### src/rtl/ex_writeback.sv
// ex_writeback: execute/writeback stage after the 16-bit ALU (flags, writeback, PC redirect, halt FSM).
// Optional retired-instruction counter enabled by defining RETIRE_COUNTER_EN.
`default_nettype none

module ex_writeback #(
  parameter int RADDR_W = 3
) (
  input  logic               clk,
  input  logic               rst_n,
  input  logic               in_valid,
  output logic               in_ready,
  input  logic               stall,
  input  logic [1:0]         op1,
  input  logic [2:0]         op2,
  input  logic [3:0]         opcode,
  input  logic [RADDR_W-1:0] rd,
  input  logic [15:0]        alu_out,
  input  logic               alu_s,
  input  logic               alu_z,
  input  logic               alu_c,
  input  logic               alu_v,
  input  logic               alu_hlt,
  output logic               wb_we,
  output logic [RADDR_W-1:0] wb_addr,
  output logic [15:0]        wb_data,
  output logic               pc_we,
  output logic [15:0]        pc_data,
  output logic               flag_s,
  output logic               flag_z,
  output logic               flag_c,
  output logic               flag_v,
  output logic               halted,
  input  logic               resume,
  output logic [15:0]        retired
);

  typedef enum logic [0:0] {
    RUN    = 1'b0,
    HALTED = 1'b1
  } state_t;

  state_t state;
  state_t state_next;

  logic accept;
  logic dec_wb;
  logic dec_flags;
  logic dec_pc;
  logic dec_halt;

  assign in_ready = (state == RUN) && !stall;
  assign accept   = in_valid && in_ready;
  assign halted   = (state == HALTED);

  // Halt takes priority over every other action of the instruction.
  always_comb begin
    dec_wb    = 1'b0;
    dec_flags = 1'b0;
    dec_pc    = 1'b0;
    dec_halt  = 1'b0;
    if (alu_hlt || (op1 == 2'b11 && opcode == 4'd15)) begin
      dec_halt = 1'b1;
    end else if (op1 == 2'b11) begin
      case (opcode)
        4'd0, 4'd1, 4'd2, 4'd3, 4'd4, 4'd6,
        4'd8, 4'd9, 4'd10, 4'd11: begin
          dec_wb    = 1'b1;
          dec_flags = 1'b1;
        end
        4'd5:    dec_flags = 1'b1;
        default: ;
      endcase
    end else if (op1 == 2'b10) begin
      case (op2)
        3'b000: dec_wb = 1'b1;
        3'b001: begin
          dec_wb    = 1'b1;
          dec_flags = 1'b1;
        end
        3'b010:                 dec_flags = 1'b1;
        3'b100, 3'b110, 3'b111: dec_pc    = 1'b1;
        default: ;
      endcase
    end
  end

  always_ff @(posedge clk or negedge rst_n) begin
    if (!rst_n) begin
      state <= RUN;
    end else begin
      state <= state_next;
    end
  end

  // A resume in HALTED wins; in_ready is low there so nothing is accepted that cycle.
  always_comb begin
    state_next = state;
    case (state)
      RUN:     if (accept && dec_halt) state_next = HALTED;
      HALTED:  if (resume)             state_next = RUN;
      default: state_next = RUN;
    endcase
  end

  always_ff @(posedge clk or negedge rst_n) begin
    if (!rst_n) begin
      wb_we   <= 1'b0;
      wb_addr <= '0;
      wb_data <= 16'h0000;
      pc_we   <= 1'b0;
      pc_data <= 16'h0000;
      flag_s  <= 1'b0;
      flag_z  <= 1'b0;
      flag_c  <= 1'b0;
      flag_v  <= 1'b0;
    end else begin
      wb_we <= accept && dec_wb;
      pc_we <= accept && dec_pc;
      if (accept && dec_wb) begin
        wb_addr <= rd;
        wb_data <= alu_out;
      end
      if (accept && dec_pc) begin
        pc_data <= alu_out;
      end
      if (accept && dec_flags) begin
        flag_s <= alu_s;
        flag_z <= alu_z;
        flag_c <= alu_c;
        flag_v <= alu_v;
      end
    end
  end

`ifdef RETIRE_COUNTER_EN
  logic [15:0] retire_cnt;

  always_ff @(posedge clk or negedge rst_n) begin
    if (!rst_n) begin
      retire_cnt <= 16'h0000;
    end else if (accept && retire_cnt != 16'hFFFF) begin
      retire_cnt <= retire_cnt + 16'd1;
    end
  end

  assign retired = retire_cnt;
`else
  assign retired = 16'h0000;
`endif

endmodule

`default_nettype wire

### config.mk
export PLATFORM = asap7
export DESIGN_NAME = ex_writeback
export DESIGN_NICKNAME = d
export VERILOG_FILES = /design/src/rtl/ex_writeback.sv
export SDC_FILE = /design/constraint.sdc
export NUM_CORES = 1
export LEC_CHECK = 0
export BUFFER_PORTS_ARGS = -buffer_cell BUFx2_ASAP7_75t_R
export CAP_MARGIN = 30
export CORE_ASPECT_RATIO = 1.2
export CORE_MARGIN = 2.5
export CORE_UTILIZATION = 40
export CORNER = TC
export DETAILED_ROUTE_END_ITERATION = 16
export GPL_ROUTABILITY_DRIVEN = 0
export GPL_TIMING_DRIVEN = 0
export PLACE_DENSITY = 0.69
export REMOVE_ABC_BUFFERS = 1
export SLEW_MARGIN = 20
export SYNTH_ARGS = -nofsm -noshare
export SYNTH_HDL_FRONTEND = slang
export SYNTH_SLANG_ARGS = --single-unit
### constraint.sdc
# times in ps, capacitances in fF
create_clock -name clk -period 325 [get_ports clk]
set_clock_uncertainty 10 [all_clocks]
set_input_delay 48.75 -clock clk [delete_from_list [all_inputs] [get_ports clk]]
set_output_delay 48.75 -clock clk [all_outputs]
set_load 0.5 [all_outputs]
# Word-level counts from Yosys, hierarchy flattened
# Cells that the tools add are included.
# Widths: inputs -> output; s select.
# word_totals
ff_bits,42
inputBits,38
wordCells,63
# op_classes
eq_ne,18
mux,18
bitwise,1
n_reduce_logical,16
# op_table
op,count
$eq 4x4->1 const B,5
$mux 1,17
$eq 4x3->1 const B,3
$reduce_or 11->1,1
$reduce_or 10->1,1
$eq 3x3->1 const B,3
$eq 4x2->1 const B,2
$logic_and 1x1->1,7
$eq 2x2->1 const B,2
$eq 4x1->1 const B,1
$logic_not 4->1,1
$reduce_or 2->1,2
$eq 3x1->1 const B,1
$eq 3x2->1 const B,1
$logic_not 3->1,1
$reduce_or 3->1,1
$pmux 1 s2,1
$logic_not 1->1,1
$logic_or 1x1->1,1
$not 1->1,1

# Depth between registers and ports, before layout
# Gate-level depths: netlist (run 1).
# logic_depth
depth_word,7
mapped_depth,7
depth_no_buf,5

# Worst setup path after synthesis (run 1)
# No wires, ideal clock.
# synth_path
path_kind,register to register
start,register state (netlist: halted)
end,register pc_data[10]
arrival_time_ps,228.5
path_slack_ps,67.8
path_stages_with_launch,7
cell_sequence,DFFASRHQNx1 > INVx3 > OR4x1 > OR4x2 > INVx3 > BUFx6f > AO21x2
# synth_via
elab_chain_cells,4
# synth_lines
item,line_no,text
"start, declared",42,state_t state;
"start signal, assigned",91,state <= state_next;
$not 1->1,-,
$logic_and 1x1->1,51,assign in_ready = (state == RUN) && !stall;
$logic_and 1x1->1,52,assign accept = in_valid && in_ready;
$logic_and 1x1->1,123,if (accept && dec_pc) begin
"end signal, assigned",124,pc_data <= alu_out;
"end, declared",27,"output logic [15:0] pc_data,"
# Every way passes these cells.
# A chain may end at the register's enable or synchronous reset.

# Final worst setup path (run 1)
# layout_path
start,register state (netlist: halted)
end,register pc_data[12]
# The elaborated chain is that of the path after synthesis.

==> flow_metrics.py, run 1 <==
metrics = {
    "die": {
        "coreArea_um2": 68.8,
        "ioPinCount": 97,
        "start_util": 0.423,
        "dieWidth_um": 12.8,
        "rows": 33,
        "die_area_um2": 183,
        "die_h_um": 14.3,
    },
    "grt": {
        "grt_pass1_vias": 2060,
        "grt_max_degree": 43,
        "track_usage": 0.0487,
        "grt_overflow_total": 0,
        "grt_pass1_wl_um": 1120,
    },
    "clocking": {
        "cts-htree-levels": 2,
        "cts_buffers": 5,
        "cts_root_buf": "BUFx2",
        "clk_latency_ps": 54,
        "clk_pin_slew_ps": 39,
        "cts_sinks": 42,
        "cts_setup_buffers": 0,
        "cts_tree": "done",
        "clk_path_buf_depth": 2,
    },
    "min_path": {
        "hold_class": "input pin to async pin",
    },
    "placed_design": {
        "placed_cell_area_um2": 37.5,
        "dpl_worst_slack_ps": -22.1,
        "port_buffers": 80,
        "placed_cells": 391,
        "place_hpwl_um": 593,
    },
    "run": {
        "max_cap_viol_count": 0,
    },
    "detailed_routing": {
        "drt-pass1-iter-count": 2,
        "avgRoutedWirePerCell_um": 1.74,
        "drc_errors": 0,
        "drt_iter0_markers": 85,
        "vias_per_cell": 5.05,
        "antenna_left": 0,
        "routed_wl_um": 736,
        "dr_total_vias": 2143,
    },
    "yosys": {
        "synth_cell_types": 25,
        "synthFlopType": "DFFASRHQNx1",
        "synthesis.area_um2": 29.1,
        "ys_seq_area_frac": 0.547,
        "synth.area.top_cells": "DFFASRHQNx1, AND2x2, AO21x1",
        "syn_inst": 211,
        "syn_area_per_cell_um2": 0.138,
        "yosysMostFrequentCell": "INVx1",
        "synth-seq-cells": 42,
        "synthDominantCellAreaShare": 0.547,
        "synth_commonest_cells": "INVx1, DFFASRHQNx1, AND2x2",
        "yosys_warnings": 1,
        "async_flop_share": 1.00,
        "yosys.area.top_type": "DFFASRHQNx1",
    },
    "timing": {
        "min_period_ps": 296,
        "fmax_mhz": 3370,
        "setup-violations-final": 0,
        "period_share": 0.912,
        "finalHoldViolCount": 0,
        "fin_hold_ws_ps": 9.84,
        "slew_headroom": 0.425,
        "setup_ws_ps": 28.5,
        "rsz0062_at_grt": "no",
        "drv_slew": 0,
        "tns_ps": 0,
        "tightest_slew_ps": 184,
    },
    "pwr": {
        "p_per_area_nw_per_um2": 10100,
        "fin_total_pwr_uw": 407,
        "ir_drop_uv": 2160,
        "power_leakage_nw": 27.1,
    },
    "status": {
        "status": "finished, final reports clean",
    },
    "final_layout": {
        "drive_gt1_frac": 0.480,
        "final_nets": 395,
        "final_area_um2": 40.2,
        "syn_to_final_growth_pct": 38.2,
        "antennaDiodeCount": 0,
        "instances_no_fill": 424,
        "fin_util": 0.584,
        "fillCellCount": 421,
    },
    "worst_setup_path": {
        "critPathLaunchType": "flip-flop",
        "path_max_fanout": 17,
        "worstPathArrival_ps": 325,
        "critPathRequiredTime_ps": 353,
        "worstSetupPathType": "flip-flop to flip-flop",
        "end_kind": "flip-flop",
    },
}
[timing repair]
item	in CTS	in global routing
hold buffers	23	2
resized for setup	2	0
endpoints found under the setup margin	19	0
hold endpoints to repair	35	2
[cell type report]
class,count,area [um2],area share
clock buffer,7,0.744,0.0185
tie,58,2.54,0.0631
sequential,42,15.9,0.396
multi-input combinational,97,9.14,0.227
timing repair buffer,105,7.65,0.190
tap,66,1.92,0.0479
clock inverter,1,0.0875,0.00218
inverter,48,2.19,0.0544
[power breakdown]
group / switching, mW / leakage [nW] / internal, mW
Combinational: 0.0570 / 19.3 / 0.0888
Clock: 0.0500 / 0.989 / 0.0403
Sequential: 0.0107 / 6.83 / 0.161
[registers in the layout, indices dropped and copies added (netlist names)]
| signal | flops |
|---|---|
| flag_c | 1 |
| flag_s | 1 |
| flag_v | 1 |
| flag_z | 1 |
| halted | 1 |
| pc_data | 16 |
| pc_we | 1 |
| wb_addr | 3 |
| wb_data | 16 |
| wb_we | 1 |
[critical path: stages (launching register included)]
cell	delay, ps
DFFASRHQNx1	69
INVx3	14
OR4x1	37
OR4x2	73
INVx3	40
AO21x2	31
[path summary, 6_finish.rpt]
kind | from | end | slack, ps | depth (start not counted)
max | halted | pc_data[12] | 29 | 5
min | rst_n | wb_data[6] | 10 | 1
max reg2reg | halted | pc_data[12] | 29 | 5
min reg2reg | flag_z | flag_z | 58 | 2
max in group asynchronous | rst_n | halted | 253 | 1
min in group clk | alu_out[2] | wb_data[2] | 13 | 3
[placed cells by master, fill, tap and decap left out, types with 5 or more instances in the layout]
cell type	n
BUFx2	110
INVx1	45
DFFASRHQNx1	42
TIEHIx1	42
AND2x2	35
AO21x1	28
TIELOx1	16
AO21x2	10
NAND2x1	5
OA21x2	5
[cells by family after synthesis]
group / after synthesis / share of synthesized area
simple gates: 49 / 0.150
flops: 42 / 0.547
compound gates: 47 / 0.158
other cells: 2 / 0.00301
buf+inv: 70 / 0.136
xor+xnor: 1 / 0.00551
[per-layer routing]
layer,share of wire,wire [um],track usage
M5,0.090,66,0.0307
M3,0.47,343,0.0922
M6,0,0,0
M4,0.13,94,0.0317
M2,0.31,231,0.0861
M7,0,0,0
Note: power is estimated with default switching activity, not from simulation.
==> inputs of run 2 (changes only) <==
--- a/config.mk
+++ b/config.mk
@@ -8,13 +8,14 @@
 export BUFFER_PORTS_ARGS = -buffer_cell BUFx2_ASAP7_75t_R
 export CAP_MARGIN = 30
 export CORE_ASPECT_RATIO = 1.2
-export CORE_MARGIN = 2.5
+export CORE_MARGIN = 1.2
 export CORE_UTILIZATION = 40
 export CORNER = TC
 export DETAILED_ROUTE_END_ITERATION = 16
 export GPL_ROUTABILITY_DRIVEN = 0
 export GPL_TIMING_DRIVEN = 0
 export PLACE_DENSITY = 0.69
+export RECOVER_POWER = 50
 export REMOVE_ABC_BUFFERS = 1
 export SLEW_MARGIN = 20
 export SYNTH_ARGS = -nofsm -noshare
==> flow_metrics.py, run 2 (synthesis gave the netlist of run 1 again) <==
metrics = {
    "timing": {
        "rsz0062_at_grt": "no",
        "drv_slew": 0,
        "slew_headroom": 0.397,
        "fmax_mhz": 3290,
        "setup-violations-final": 0,
        "fin_hold_ws_ps": 7.71,
        "finalHoldViolCount": 0,
        "tightest_slew_ps": 193,
        "min_period_ps": 304,
        "tns_ps": 0,
        "period_share": 0.934,
    },
    "grt": {
        "grt_pass1_vias": 2211,
        "grt_max_degree": 43,
        "grt_pass1_wl_um": 960,
        "track_usage": 0.0632,
        "grt_overflow_total": 0,
    },
    "pwr": {
        "clkPwrFrac": 0.221,
        "netSwitchingFraction": 0.280,
        "ir_drop_uv": 2260,
        "p_switching_uw": 113,
        "p_per_area_nw_per_um2": 10100,
        "comb_power_share": 0.356,
        "p_int_uw": 291,
        "power_frac_seq": 0.424,
        "power_leakage_nw": 27.0,
    },
    "clocking": {
        "clk_pin_slew_ps": 39,
        "cts_tree": "done",
        "cts_setup_buffers": 0,
        "cts_sinks": 42,
        "cts_buffers": 5,
        "clk_path_buf_depth": 2,
        "cts-htree-levels": 2,
        "clk_latency_ps": 53,
        "cts_root_buf": "BUFx2",
    },
    "final_layout": {
        "syn_to_final_growth_pct": 38.2,
        "final_common_cell": "BUFx2",
        "fin_util": 0.567,
        "final_area_um2": 40.2,
        "reg_top3": "pc_data x16, wb_data x16, wb_addr x3",
        "drive_gt1_frac": 0.478,
        "fillCellCount": 421,
        "most-common-layout-cells": "BUFx2, INVx1, DFFASRHQNx1, TIEHIx1, AND2x2",
        "antennaDiodeCount": 0,
        "final_nets": 395,
    },
    "detailed_routing": {
        "drc_errors": 0,
        "drt-pass1-iter-count": 3,
        "antenna_left": 0,
        "dr_total_vias": 2147,
        "vias_per_cell": 5.04,
        "routed_wl_um": 616,
        "avgRoutedWirePerCell_um": 1.45,
        "drt_iter0_markers": 25,
    },
    "worst_setup_path": {
        "critPathLaunchType": "flip-flop",
        "path_max_fanout": 17,
        "reg2reg_slack_ps": 21,
        "rr_startpoint": "halted",
        "end_kind": "flip-flop",
        "worstSetupPathType": "flip-flop to flip-flop",
        "worstPathArrival_ps": 331,
        "r2r-end": "pc_data[12]",
        "critPathRequiredTime_ps": 352,
        "ff2ff_path_depth": 5,
    },
    "status": {
        "status": "finished, final reports clean",
    },
    "die": {
        "die_h_um": 11.7,
        "rows": 34,
        "start_util": 0.410,
        "coreArea_um2": 70.9,
        "ioPinCount": 97,
        "dieWidth_um": 10.2,
        "die_area_um2": 120,
    },
    "run": {
        "max_cap_viol_count": 0,
    },
    "placed_design": {
        "place_hpwl_um": 452,
        "port_buffers": 80,
        "placed_cell_area_um2": 37.6,
    },
    "min_path": {
        "hold_class": "input pin to async pin",
    },
}
run 2: cell count changes in the layout (fill, tap and decap cells not counted), sizes merged:
| cell | delta |
|---|---|
| BUF | +1 |
| INV | -1 |
run 2: through the flow:
step	total power, mW	std cells	setup WS [ps]
finish	0.404	426	21.4
global route	0.420	426	12.4
CTS	0.406	417	23.1
detailed placement	0.316	393	-22.7
global placement	0.314	393	-19.9
floorplan	0.260	245	35.1
run 2: worst max-delay path by stage:
| stage | slack, ps | end | start | cells after the start |
|---|---|---|---|---|
| floorplan | 35 | wb_data[9] | halted | 5 |
| global placement | -20 | wb_data[9] | in_valid | 6 |
| detailed placement | -23 | wb_data[9] | in_valid | 6 |
| CTS | 23 | pc_data[12] | halted | 5 |
| global route | 12 | pc_data[3] | halted | 5 |
| finish | 21 | pc_data[12] | halted | 5 |
run 2: per-layer routing:
metal / up-vias / GRT usage / wire (um)
M1: 857 / - / -
M2: 1098 / 0.117 / 204
M3: 132 / 0.131 / 295
M4: 60 / 0.0263 / 62
M5: 0 / 0.0368 / 54
M6: 0 / 0 / 0
M7: - / 0 / 0
run 2: critical path: stages (launching register included):
cell,delay [ps]
DFFASRHQNx1,61
INVx1,20
OR4x1,42
OR4x2,76
INVx3,43
AO21x2,32
run 2: area by class of cell:
cell class / count / area, um2 / share of cell area
clock buffers: 8 / 0.816 / 0.0203
inverters: 48 / 2.16 / 0.0537
multi-input cells: 97 / 9.14 / 0.227
flip-flops and latches: 42 / 15.9 / 0.396
well taps: 68 / 1.98 / 0.0493
tie cells: 58 / 2.54 / 0.0631
repair buffers: 105 / 7.65 / 0.190
run 2: repair_timing:
action,4_1_cts,5_1_grt
resized for setup,2,0
setup endpoints to repair,19,0
hold buffers,16,9
endpoints found under the hold margin,21,10
run 2: power by group through the flow:
stage	clock network [mW]	logic [mW]	registers (mW)
final	0.0892	0.144	0.171
after detailed placement	0	0.140	0.176
after global placement	0	0.139	0.175
after CTS	0.0908	0.144	0.172
after global routing	0.0944	0.153	0.173
after floorplan	0	0.0859	0.174
==> inputs of run 3 (changes only) <==
--- a/config.mk
+++ b/config.mk
@@ -7,14 +7,16 @@
 export LEC_CHECK = 0
 export BUFFER_PORTS_ARGS = -buffer_cell BUFx2_ASAP7_75t_R
 export CAP_MARGIN = 30
+export CELL_PAD_IN_SITES_DETAIL_PLACEMENT = 0
+export CELL_PAD_IN_SITES_GLOBAL_PLACEMENT = 2
 export CORE_ASPECT_RATIO = 1.2
 export CORE_MARGIN = 1.2
-export CORE_UTILIZATION = 40
+export CORE_UTILIZATION = 30
 export CORNER = TC
 export DETAILED_ROUTE_END_ITERATION = 16
 export GPL_ROUTABILITY_DRIVEN = 0
 export GPL_TIMING_DRIVEN = 0
-export PLACE_DENSITY = 0.69
+export PLACE_DENSITY_LB_ADDON = 0.1
 export RECOVER_POWER = 50
 export REMOVE_ABC_BUFFERS = 1
 export SLEW_MARGIN = 20
==> flow_metrics.py, run 3 (synthesis gave the netlist of run 1 again) <==
metrics = {
    "placed_design": {
        "place_hpwl_um": 473,
        "dpl_worst_slack_ps": -26.3,
        "placed_cells": 403,
        "placed_cell_area_um2": 37.9,
        "port_buffers": 80,
    },
    "timing": {
        "fin_hold_ws_ps": 5.58,
        "drv_slew": 0,
        "setup_ws_ps": 26.7,
        "setup-violations-final": 0,
        "min_period_ps": 298,
        "rsz0062_at_grt": "no",
        "tns_ps": 0,
        "fmax_mhz": 3350,
        "tightest_slew_ps": 192,
        "finalHoldViolCount": 0,
        "slew_headroom": 0.401,
        "period_share": 0.918,
    },
    "clocking": {
        "cts_buffers": 5,
        "cts-htree-levels": 2,
        "clk_pin_slew_ps": 40,
        "clk_path_buf_depth": 2,
        "cts_tree": "done",
        "cts_root_buf": "BUFx2",
        "clk_latency_ps": 55,
        "cts_sinks": 42,
    },
    "worst_setup_path": {
        "cp_slowest_cell": "AO221x2",
        "end_kind": "flip-flop",
        "critPathRequiredTime_ps": 357,
        "critPathLaunchType": "flip-flop",
        "path_cells": "INVx1 -> OR4x1 -> AO221x2 -> INVx3 -> OA21x2",
        "worstPathArrival_ps": 330,
        "ff2ff_path_depth": 5,
        "worstSetupPathType": "flip-flop to flip-flop",
        "cp_slowest_stage_delay_ps": 68,
        "path_max_fanout": 20,
    },
    "detailed_routing": {
        "avgRoutedWirePerCell_um": 1.48,
        "drc_errors": 0,
        "drt-pass1-iter-count": 2,
        "vias_per_cell": 4.90,
        "dr_total_vias": 2135,
        "m2Wirelength_um": 227,
        "routed_wl_um": 647,
        "drt_iter0_markers": 34,
        "dr_wl_m3_um": 287,
        "m4_length_um": 87,
        "antenna_left": 0,
    },
    "pwr": {
        "fin_total_pwr_uw": 394,
        "p_per_area_nw_per_um2": 9770,
        "power_leakage_nw": 26.8,
        "ir_drop_uv": 2310,
    },
    "die": {
        "rows": 39,
        "coreArea_um2": 93.8,
        "die_area_um2": 150,
        "start_util": 0.310,
        "die_h_um": 13.2,
        "ioPinCount": 97,
        "dieWidth_um": 11.4,
    },
    "grt": {
        "grt_overflow_total": 0,
        "grt_pass1_wl_um": 1040,
        "track_usage": 0.0551,
        "grt_pass1_vias": 2211,
        "grt_max_degree": 43,
    },
    "final_layout": {
        "fin_util": 0.430,
        "final_area_um2": 40.4,
        "reg_top3": "pc_data x16, wb_data x16, wb_addr x3",
        "drive_gt1_frac": 0.478,
        "final_common_cell": "BUFx2",
        "antennaDiodeCount": 0,
        "final_nets": 395,
        "syn_to_final_growth_pct": 38.8,
        "instances_no_fill": 436,
        "most-common-layout-cells": "BUFx2, INVx1, DFFASRHQNx1, TIEHIx1, AND2x2",
    },
    "min_path": {
        "hold_class": "input pin to async pin",
    },
    "status": {
        "status": "finished, final reports clean",
    },
    "run": {
        "max_cap_viol_count": 0,
    },
}
run 3: cell types whose count changed in the layout (fill, tap and decap cells not counted):
cell / before / now
BUFx10: 1 / 0
BUFx2: 111 / 110
INVx3: 2 / 4
run 3: area by class of cell:
| type | count | area, um2 |
|---|---|---|
| Clock buffer | 6 | 0.539 |
| Clock inverter | 2 | 0.146 |
| Fill cell | 551 | 53.5 |
| Inverter | 48 | 2.16 |
| Multi-Input combinational cell | 97 | 9.14 |
| Sequential cell | 42 | 15.9 |
| Tap cell | 78 | 2.27 |
| Tie cell | 58 | 2.54 |
| Timing Repair Buffer | 105 | 7.65 |
run 3: repair_timing:
| action | CTS | global route |
|---|---|---|
| endpoints found under the hold margin | 39 | 0 |
| resized for setup | 2 | 0 |
| setup buffers | 0 | 0 |
| hold buffers | 25 | 0 |
| setup endpoints to repair | 20 | 0 |
run 3: critical path: cells and delay by family, from the launching register on:
kind | cells | cell delay, ps
flops | 1 | 61
compound gates | 2 | 100
buf+inv | 2 | 67
simple gates | 1 | 41
run 3: where the power goes:
part | leakage [nW] | internal, mW | switching (mW)
Combinational | 19.2 | 0.0888 | 0.0546
Clock | 0.733 | 0.0285 | 0.0516
Sequential | 6.83 | 0.161 | 0.0102
run 3: final timing paths:
check,start,end,slack [ps]
setup / recovery,halted,wb_data[9],27
hold / removal,rst_n,pc_data[7],6
setup reg to reg,halted,wb_data[9],27
hold reg to reg,flag_c,flag_c,57
max in group asynchronous,rst_n,pc_data[8],253
min in group clk,rd[0],wb_addr[0],12
run 3: layer usage:
metal,share of wire,global-route usage
M2,0.35,0.107
M3,0.44,0.101
M6,0,0
M5,0.068,0.0290
M4,0.13,0.0370
M7,0,0
